### src/rtl/csla_design_pkg.sv
// Shared constants for the registered 4-bit carry-select adder.
//   ADD_W : operand width in bits
//   GRP_W : width of the lower ripple group; the upper group is ADD_W-GRP_W bits
//   OUT_W : width of the registered result {Cout, S3..S0}
package csla_design_pkg;
  localparam int unsigned ADD_W = 4;
  localparam int unsigned GRP_W = 2;
  localparam int unsigned OUT_W = ADD_W + 1;
endpackage

### src/rtl/csla_design_full_adder.sv
// Single-bit full adder, the building block of every ripple chain in the
// carry-select adder.
// Ports:
//   a, b  : addend bits
//   cin   : carry in
//   sum   : a ^ b ^ cin
//   cout  : carry out, ab | cin(a ^ b)
module full_adder (
  input  logic a,
  input  logic b,
  input  logic cin,
  output logic sum,
  output logic cout
);

  logic prop;

  assign prop = a ^ b;
  assign sum  = prop ^ cin;
  assign cout = (a & b) | (cin & prop);

endmodule

### src/rtl/csla_design.sv
// Registered 4-bit carry-select adder with bit-level ports.
// The lower 2-bit group ripples from Cin. The upper 2-bit group is computed
// twice in parallel, once with preset carry Cin1 (path P0) and once with Cin2
// (path P1); the lower group's carry-out c2 picks one. With Cin1=0/Cin2=1 the
// result is A + B + Cin modulo 32. All outputs come straight from flops.
// Ports:
//   clk            : rising-edge clock
//   rst_n          : asynchronous active-low reset, clears all outputs
//   A0..A3, B0..B3 : operand bits, bit 0 is the LSB
//   Cin            : carry into bit 0
//   Cin1, Cin2     : preset carries for upper paths P0 and P1
//   S0..S3, Cout   : registered sum bits and carry out (1-cycle latency)
module csla_design
  import csla_design_pkg::*;
(
  input  logic clk,
  input  logic rst_n,
  input  logic A0,
  input  logic A1,
  input  logic A2,
  input  logic A3,
  input  logic B0,
  input  logic B1,
  input  logic B2,
  input  logic B3,
  input  logic Cin,
  input  logic Cin1,
  input  logic Cin2,
  output logic S0,
  output logic S1,
  output logic S2,
  output logic S3,
  output logic Cout
);

  logic [ADD_W-1:0] a;
  logic [ADD_W-1:0] b;

  assign a = {A3, A2, A1, A0};
  assign b = {B3, B2, B1, B0};

  // Lower group: plain 2-stage ripple from Cin.
  logic [GRP_W-1:0] s_lo;
  logic             c1;
  logic             c2;

  full_adder u_fa_lo0 (.a(a[0]), .b(b[0]), .cin(Cin), .sum(s_lo[0]), .cout(c1));
  full_adder u_fa_lo1 (.a(a[1]), .b(b[1]), .cin(c1),  .sum(s_lo[1]), .cout(c2));

  // Upper group, speculative path P0 (carry-in Cin1).
  logic s2_p0, s3_p0, c3_p0, co_p0;

  full_adder u_fa_p0_2 (.a(a[GRP_W]),   .b(b[GRP_W]),   .cin(Cin1),  .sum(s2_p0), .cout(c3_p0));
  full_adder u_fa_p0_3 (.a(a[GRP_W+1]), .b(b[GRP_W+1]), .cin(c3_p0), .sum(s3_p0), .cout(co_p0));

  // Upper group, speculative path P1 (carry-in Cin2).
  logic s2_p1, s3_p1, c3_p1, co_p1;

  full_adder u_fa_p1_2 (.a(a[GRP_W]),   .b(b[GRP_W]),   .cin(Cin2),  .sum(s2_p1), .cout(c3_p1));
  full_adder u_fa_p1_3 (.a(a[GRP_W+1]), .b(b[GRP_W+1]), .cin(c3_p1), .sum(s3_p1), .cout(co_p1));

  // Result register {Cout, S3, S2, S1, S0}.
  logic [OUT_W-1:0] res_d;
  logic [OUT_W-1:0] res_q;

  always_comb begin
    res_d = '0;
    res_d[GRP_W-1:0] = s_lo;
    // c2 selects which speculative upper result is real; the preset carries
    // are used as given, so non-nominal Cin1/Cin2 propagate unchanged.
    if (c2) begin
      res_d[OUT_W-1:GRP_W] = {co_p1, s3_p1, s2_p1};
    end else begin
      res_d[OUT_W-1:GRP_W] = {co_p0, s3_p0, s2_p0};
    end
  end

  // NOTE: sequential state uses non-blocking assignments so every flop samples
  // pre-edge values; the async clear drops any in-flight result immediately.
  always_ff @(posedge clk or negedge rst_n) begin
    if (!rst_n) begin
      res_q <= '0;
    end else begin
      res_q <= res_d;
    end
  end

  assign S0   = res_q[0];
  assign S1   = res_q[1];
  assign S2   = res_q[2];
  assign S3   = res_q[3];
  assign Cout = res_q[4];

endmodule

### config.mk
export PLATFORM = asap7
export DESIGN_NAME = csla_design
export DESIGN_NICKNAME = d
export VERILOG_FILES = /design/src/rtl/csla_design_pkg.sv /design/src/rtl/csla_design_full_adder.sv /design/src/rtl/csla_design.sv
export SDC_FILE = /design/constraint.sdc
export NUM_CORES = 1
export LEC_CHECK = 0
export ABC_AREA = 1
export BUFFER_PORTS_ARGS = -buffer_cell BUFx3_ASAP7_75t_R
export CORE_AREA = 1 1 5.1 5.3
export CORNER = TC
export CTS_BUF_LIST = BUFx8_ASAP7_75t_R
export DETAILED_ROUTE_END_ITERATION = 8
export DIE_AREA = 0 0 6.1 6.3
export PLACE_DENSITY = 0.6
export SYNTH_ARGS = -nofsm -noshare
export SYNTH_HDL_FRONTEND = slang
export SYNTH_HIERARCHICAL = 1
export SYNTH_MINIMUM_KEEP_SIZE = 0
export SYNTH_SLANG_ARGS = --single-unit
### constraint.sdc
# times in ps, capacitances in fF
create_clock -name clk -period 250 [get_ports clk]
set_input_delay 50 -clock clk [delete_from_list [all_inputs] [get_ports clk]]
set_output_delay 50 -clock clk [all_outputs]
set_load 5 [all_outputs]
==> impl_metrics.json, run 1 <==
{
  "outcome": "completed",
  "n_antenna_cell": 0,
  "hold_viol": 0,
  "io_pins": 18,
  "wl_per_cell_microns": 0.695,
  "synth.distinct_cells": 8,
  "cts-root-buf": "BUFx8",
  "dp_slack_ps": 14.4,
  "tritoncts": "done",
  "synth_comb_area_leader": "adder cells",
  "timing.max_cap.violations": 0,
  "syn-instance-count": 39,
  "cp.required_ps": 273,
  "worst_ep_arrival_time_ps": 213,
  "synthAdderAreaFrac_pct": 22.3,
  "die_x_microns": 6.10,
  "synthSimpleGateAreaFrac_pct": 20.7,
  "leakage_nw": 5.75,
  "slowest_stage": "FAx1",
  "dr.pass1.iters": 2,
  "syn_area_per_cell_sq_um": 0.141,
  "grt_util_m4_pct": 2.87,
  "p_total_mw": 0.125,
  "synth_seq_cells": 5,
  "synth_xor_area_share_pct": 0,
  "path_max_fanout": 2,
  "slowest_delay_ps": 60,
  "cts_resized": 0,
  "ys_seq_area_share_pct": 34.5,
  "path_cells": "BUFx3 -> FAx1 -> INVx3 -> FAx1 -> INVx3 -> NAND2x1 -> NAND2x2",
  "tightest_slew_ps": 65.0,
  "hold_ws_ps": 15.2,
  "stdcell_count": 95,
  "synth_area_leaders": "DFFASRHQNx1 (34%), FAx1 (22%), INVx3 (16%)",
  "synth_warnings": 38,
  "finalMaxSlewViolations": 0,
  "drive_above_1_share_pct": 61.5,
  "nNetsFinal": 85,
  "largestRegisters": "res_q: 5 flops",
  "coreArea_sq_um": 16.4,
  "row_count": 15,
  "grt_overflow": 0,
  "synth_top_area_share_pct": 34.5,
  "globalplace.congestion": 0.516,
  "max_freq_mhz": 5250,
  "drt_iter0_drc": 4,
  "dp_cells": 90,
  "synth_area_leader_cell": "DFFASRHQNx1",
  "die_y_microns": 6.30,
  "largest-register": "res_q",
  "end_kind": "flip-flop",
  "largest_register_ffs": 5,
  "synth_area_sq_um": 5.50,
  "synth_compound_area_share_pct": 0,
  "routed_wl_microns": 66,
  "cts_buffers": 3,
  "use_m3_pct": 4.15,
  "grt_pass1_wl_microns": 131,
  "final.min_clock_period_ps": 190,
  "cts_buffer_depth": 2,
  "min-delay-path-class": "in2async",
  "grt_max_degree": 6,
  "htreeDepth": 1,
  "drc": 0,
  "clk_pin_slew_ps": 9,
  "rsz0062_at_grt": "false",
  "num_vias": 311,
  "vias_per_cell": 3.27,
  "hpwl_microns": 67.9,
  "initial_utilization_pct": 33.5,
  "m2_usage_pct": 4.06,
  "cts_num_sinks": 5,
  "area_delta_synth_final_pct": 57.8,
  "vdd_ir_drop_max_v": 0.00427,
  "finalWorstSetupSlack_ps": 59.7,
  "dieArea_sq_um": 38.4,
  "worst_setup_path_start_kind": "primary input",
  "grt.total_usage_pct": 2.99,
  "finalCritPeriodShare_pct": 76.1,
  "antenna_left": 0,
  "grt_pass1_vias": 385,
  "slew_headroom_pct": 79.7,
  "port_buffers": 17,
  "top_usage_layer": "M5",
  "worst-setup-path-type": "in2reg",
  "power.density_nw_per_um2": 14400,
  "setup_tns_ps": 0,
  "finalSetupViolations": 0
}
[metal layers]
layer,vias to the layer above,wire (microns),share of wire (%)
M7,-,0,0
M6,0,0,0
M5,0,11,17
M4,8,15,23
M3,21,27,41
M2,150,12,18
M1,132,-,-
[how the worst max path moves through the flow]
| stage | to | start | depth (start not counted) | slack, ps |
|---|---|---|---|---|
| CTS | res_q[3]$_DFF_PN0_ | B2 | 7 | 59 |
| global route | res_q[3]$_DFF_PN0_ | B2 | 7 | 52 |
| finish | res_q[3]$_DFF_PN0_ | B2 | 7 | 60 |
| global placement | res_q[3]$_DFF_PN0_ | B2 | 7 | 16 |
| detailed placement | res_q[3]$_DFF_PN0_ | B2 | 7 | 14 |
| floorplan | res_q[3]$_DFF_PN0_ | B2 | 6 | 44 |
[critical path, delay by kind of cell]
family | cells | cell delay (ps)
adder cells (fa/ha/maj) | 2 | 92
AND/OR/NAND/NOR | 2 | 26
buffers and inverters | 3 | 44
[report_power, final]
part | total, mW | internal (mW) | leakage, nW | switching [mW]
sequential | 0.0266 | 0.0255 | 0.889 | 0.00108
combinational | 0.0465 | 0.0190 | 4.12 | 0.0275
clock | 0.0517 | 0.0410 | 0.742 | 0.0107
[per-stage QoR]
stage	util [%]	cell area, sq um
3_3_place_gp	49.0	8.03
3_5_place_dp	49.0	8.03
2_1_floorplan	-	5.67
6_report	52.9	8.68
5_1_grt	52.9	8.68
4_1_cts	52.9	8.68
[cell type report]
class                   instances  area (sq um)
fillers                        95          7.73
flip-flops and latches          5          1.90
clock inverters                 1        0.0437
repair buffers                 18          1.56
tie cells                       5         0.219
well taps                      30         0.875
multi-input cells              15          2.36
inverters                      18          1.20
clock buffers                   3         0.525
[cells in the mapped netlist, drive strengths merged]
cell	n
TIEHI	1
NAND2	9
DFFASRHQN	5
INV	18
FA	6
[kinds of logic after synthesis]
family,count (synthesis)
adder cells (fa/ha/maj),6
flip-flops,5
other,1
AND/OR/NAND/NOR,9
buffers and inverters,18
[placed cells by master (no fill, tap or decap), drive strengths merged]
master     count
BUF           21
INV           19
NAND2          9
FA             6
DFFASRHQN      5
TIEHI          5
[timing repair]
item | 4_1_cts | 5_1_grt
setup buffers | 0 | 0
hold endpoints to repair | 5 | 0
hold buffers | 1 | 0
Note: power is estimated with default switching activity, not from simulation.
==> run 2: changes to the inputs <==
==> constraint.sdc (replaced) <==
# times in ps, capacitances in fF
create_clock -name clk -period 200 [get_ports clk]
set_input_delay 40 -clock clk [delete_from_list [all_inputs] [get_ports clk]]
set_output_delay 40 -clock clk [all_outputs]
set_load 5 [all_outputs]
==> run 2 against run 1 <==
Clock-buffer cell count did not move. Highest routed layer unchanged. Sequential power increased by 25%. Clock power increased by 25%. Global-route usage rose by 0.27 points. Power is 25% higher. Setup slack worse by 42 ps. Critical endpoint unchanged. Combinational power grew 25%. Critical path depth unchanged.
==> impl_metrics.json, run 2 (synthesis gave the netlist of run 1 again) <==
{
  "outcome": "completed",
  "die_x_microns": 6.10,
  "die_y_microns": 6.30,
  "place_area_sq_um": 8.03,
  "grt_pass1_vias": 405,
  "vdd_ir_drop_max_v": 0.00509,
  "slew_headroom_pct": 80.0,
  "final.min_clock_period_ps": 183,
  "finalWorstSetupSlack_ps": 17.3,
  "num_vias": 321,
  "hpwl_microns": 67.4,
  "cts_buffers": 3,
  "dr.pass1.iters": 1,
  "rsz0062_at_grt": "false",
  "globalplace.congestion": 0.501,
  "min-delay-path-class": "in2async",
  "row_count": 15,
  "cts-root-buf": "BUFx8",
  "cts_num_sinks": 5,
  "finalMaxSlewViolations": 0,
  "max_freq_mhz": 5470,
  "drt_iter0_drc": 0,
  "m2Wirelength_microns": 15,
  "power.density_nw_per_um2": 18000,
  "grt_pass1_wl_microns": 150,
  "n_antenna_cell": 0,
  "antenna_left": 0,
  "wl_m4_microns": 14,
  "worst_setup_path_start_kind": "primary input",
  "largest_register_ffs": 5,
  "layout_commonest_cell": "BUFx3",
  "clk_pin_slew_ps": 9,
  "coreArea_sq_um": 16.4,
  "finalCritPeriodShare_pct": 91.3,
  "drc": 0,
  "path_cells": "BUFx3 -> FAx1 -> INVx3 -> FAx1 -> INVx3 -> NAND2x1 -> NAND2x2",
  "worst_ep_arrival_time_ps": 205,
  "drive_above_1_share_pct": 61.5,
  "post-route-util_pct": 52.9,
  "slowest_delay_ps": 61,
  "grt_max_degree": 6,
  "cp_top_family": "adder cells",
  "initial_utilization_pct": 33.5,
  "port_buffers": 17,
  "htreeDepth": 1,
  "end_kind": "flip-flop",
  "tightest_slew_ps": 64.0,
  "timing.max_cap.violations": 0,
  "grt_overflow": 0,
  "routed_wl_microns": 67,
  "largestRegisters": "res_q: 5 flops",
  "largest-register": "res_q",
  "io_pins": 18,
  "vias_per_cell": 3.38,
  "final_cell_mix": "BUFx3 (17), INVx3 (12), INVx1 (6), NAND2x2 (6), FAx1 (6)",
  "nNetsFinal": 85,
  "path_max_fanout": 2,
  "cts_buffer_depth": 2,
  "hold_viol": 0,
  "dp_slack_ps": -27.9,
  "hold_ws_ps": 5.73,
  "grt.total_usage_pct": 3.26,
  "wl_per_cell_microns": 0.705,
  "p_total_mw": 0.156,
  "slowest_stage": "FAx1",
  "tritoncts": "done",
  "cp.required_ps": 223,
  "area_delta_synth_final_pct": 57.8,
  "finalSetupViolations": 0,
  "crit_buf_inv": 3,
  "cts_resized": 0,
  "dieArea_sq_um": 38.4,
  "worst-setup-path-type": "in2reg",
  "m3WireLength_microns": 30,
  "leakage_nw": 5.75,
  "stdcell_area_sq_um": 8.68,
  "maxUsedRoutingLayer": "M5"
}
run 2: cell counts in the layout (fill, tap and decap cells not counted):
No cell type changed its count.
run 2: what timing repair did:
item	in CTS	in global routing
setup buffers	0	0
hold buffers	1	0
endpoints found under the hold margin	5	0
run 2: worst max path at each step:
stage	from	endpoint	slack, ps	depth (start not counted)
floorplan	B2	res_q[3]$_DFF_PN0_	4	6
global placement	B2	res_q[3]$_DFF_PN0_	-26	7
detailed placement	B2	res_q[3]$_DFF_PN0_	-28	7
CTS	B2	res_q[3]$_DFF_PN0_	16	7
global route	B2	res_q[3]$_DFF_PN0_	9	7
finish	B2	res_q[3]$_DFF_PN0_	17	7
run 2: cell type report:
cell class                 count  area (sq um)
clock buffer                   3         0.525
clock inverter                 1        0.0437
fill                         106          7.73
inverter                      18          1.20
multi-input combinational     15          2.36
sequential                     5          1.90
tap                           30         0.875
tie                            5         0.219
timing repair buffer          18          1.56
run 2: layer usage:
| metal | global-route usage (%) | vias to the layer above |
|---|---|---|
| M1 | - | 132 |
| M2 | 4.99 | 161 |
| M3 | 5.37 | 20 |
| M4 | 2.64 | 8 |
| M5 | 3.48 | 0 |
| M6 | 0 | 0 |
| M7 | 0 | - |
run 2: report_power, final:
part           total [mW]  internal, mW  switching, mW
clock network      0.0645        0.0513         0.0132
logic              0.0582        0.0238         0.0344
registers          0.0332        0.0319        0.00132
run 2: per-stage QoR:
| stage | instances | TNS (ps) |
|---|---|---|
| final | 95 | 0 |
| after floorplan | 43 | 0 |
| after global placement | 90 | -48.1 |
| after CTS | 95 | 0 |
| after global routing | 95 | 0 |
| after detailed placement | 90 | -49.0 |
==> run 3: changes to the inputs <==
--- a/config.mk
+++ b/config.mk
@@ -7,14 +7,16 @@
 export LEC_CHECK = 0
 export ABC_AREA = 1
 export BUFFER_PORTS_ARGS = -buffer_cell BUFx3_ASAP7_75t_R
-export CORE_AREA = 1 1 5.1 5.3
+export CORE_AREA = 2 2 6.1 6.3
 export CORNER = TC
 export CTS_BUF_LIST = BUFx8_ASAP7_75t_R
 export DETAILED_ROUTE_END_ITERATION = 8
-export DIE_AREA = 0 0 6.1 6.3
+export DIE_AREA = 0 0 8.1 8.3
+export HOLD_SLACK_MARGIN = 12.0
 export PLACE_DENSITY = 0.6
 export SYNTH_ARGS = -nofsm -noshare
 export SYNTH_HDL_FRONTEND = slang
 export SYNTH_HIERARCHICAL = 1
 export SYNTH_MINIMUM_KEEP_SIZE = 0
 export SYNTH_SLANG_ARGS = --single-unit
+export TNS_END_PERCENT = 1
==> run 3 against run 2 <==
Global-route usage down 1.5 points. Sequential power about the same. Highest routed layer unchanged. Die area up 75%. Power up 0.11%. Sequential share of layout area down 0.18 points. Cell count up 1.1%. Non-clock buffer count up 1. Design area up 0.84%.
==> impl_metrics.json, run 3 (synthesis gave the netlist of run 1 again) <==
{
  "leakage_nw": 5.82,
  "initial_utilization_pct": 34.0,
  "area_delta_synth_final_pct": 59.1,
  "die_y_microns": 8.30,
  "worst_ep_arrival_time_ps": 203,
  "num_vias": 319,
  "cts_buffers": 3,
  "cts-root-buf": "BUFx8",
  "finalWorstSetupSlack_ps": 19.5,
  "drt_iter0_drc": 9,
  "rsz0062_at_grt": "false",
  "stdcell_area_sq_um": 8.75,
  "tightest_slew_ps": 65.0,
  "die_x_microns": 8.10,
  "routed_wl_microns": 82,
  "grt_pass1_vias": 366,
  "hold_viol": 0,
  "wl_per_cell_microns": 0.854,
  "min-delay-path-class": "in2async",
  "outcome": "completed",
  "final_cell_mix": "BUFx3 (17), INVx3 (12), INVx1 (6), NAND2x2 (6), FAx1 (6)",
  "coreArea_sq_um": 16.2,
  "io_pins": 18,
  "port_buffers": 17,
  "final.min_clock_period_ps": 180,
  "clk_pin_slew_ps": 9,
  "post-cts-setup-buffers": 0,
  "drive_above_1_share_pct": 62.1,
  "dp_slack_ps": -25.6,
  "place_area_sq_um": 8.03,
  "max_freq_mhz": 5540,
  "end_kind": "flip-flop",
  "slew_headroom_pct": 79.7,
  "cp.required_ps": 223,
  "hpwl_microns": 84.6,
  "vias_per_cell": 3.32,
  "timing.max_cap.violations": 0,
  "drc": 0,
  "p_total_mw": 0.156,
  "grt_max_degree": 6,
  "n_antenna_cell": 0,
  "globalplace.congestion": 0.519,
  "nNetsFinal": 86,
  "antenna_left": 0,
  "path_cells": "BUFx3 -> FAx1 -> INVx3 -> FAx1 -> INVx3 -> NAND2x1 -> NAND2x2",
  "largest_register_ffs": 5,
  "setup_tns_ps": 0,
  "largestRegisters": "res_q: 5 flops",
  "finalMaxSlewViolations": 0,
  "row_count": 15,
  "vdd_ir_drop_max_v": 0.00477,
  "dp_cells": 90,
  "path_max_fanout": 2,
  "worst_setup_path_start_kind": "primary input",
  "layout_commonest_cell": "BUFx3",
  "slowest_delay_ps": 60,
  "grt_overflow": 0,
  "tritoncts": "done",
  "cts_num_sinks": 5,
  "finalSetupViolations": 0,
  "dieArea_sq_um": 67.2,
  "power.density_nw_per_um2": 17800,
  "grt.total_usage_pct": 1.78,
  "largest-register": "res_q",
  "stdcell_count": 96,
  "htreeDepth": 1,
  "cts_buffer_depth": 2,
  "slowest_stage": "FAx1",
  "worst-setup-path-type": "in2reg",
  "dr.pass1.iters": 2,
  "grt_pass1_wl_microns": 147,
  "finalCritPeriodShare_pct": 90.2
}
-- run 3: final timing paths --
kind,startpoint,to,slack (ps)
setup / recovery,B2,res_q[3]$_DFF_PN0_,20
hold / removal,rst_n,res_q[2]$_DFF_PN0_,22
max in group asynchronous,rst_n,res_q[0]$_DFF_PN0_,164
min in group clk,Cin,res_q[0]$_DFF_PN0_,32
-- run 3: power by group --
group          switching (mW)  leakage [nW]  internal, mW
clock                  0.0130         0.742        0.0513
sequential            0.00133         0.889        0.0319
combinational          0.0346          4.18        0.0240
-- run 3: timing repair --
action	4_1_cts	5_1_grt
hold buffers	2	0
resized for setup	0	0
hold endpoints to repair	5	0
-- run 3: worst max-delay path: cells and delay by family --
| kind | cells | cell delay (ps) |
|---|---|---|
| fa+ha+maj | 2 | 92 |
| buf+inv | 3 | 44 |
| simple gates | 2 | 26 |
-- run 3: per-layer routing --
layer / routed length [microns] / up-vias / track usage (%) / part of all wire (%)
M1: - / 134 / - / -
M2: 24 / 157 / 2.60 / 29
M3: 29 / 20 / 2.83 / 35
M4: 16 / 8 / 1.44 / 20
M5: 11 / 0 / 2.18 / 13
M6: 0 / 0 / 0 / 0
M7: 0 / - / 0 / 0
-- run 3: cell type report --
class,instances,area [sq um]
fill,95,7.44
multi-input combinational,15,2.36
sequential,5,1.90
timing repair buffer,19,1.63
inverter,18,1.20
tap,30,0.875
clock buffer,3,0.525
tie,5,0.219
clock inverter,1,0.0437
-- run 3: stage by stage --
| stage | utilization, % | hold slack, ps |
|---|---|---|
| 6_report | 54.1 | 22.2 |
| 5_1_grt | 54.1 | 23.9 |
| 4_1_cts | 54.1 | 22.7 |
| 3_5_place_dp | 49.6 | 33.7 |
| 3_3_place_gp | 49.6 | 33.6 |
| 2_1_floorplan | - | 18.8 |
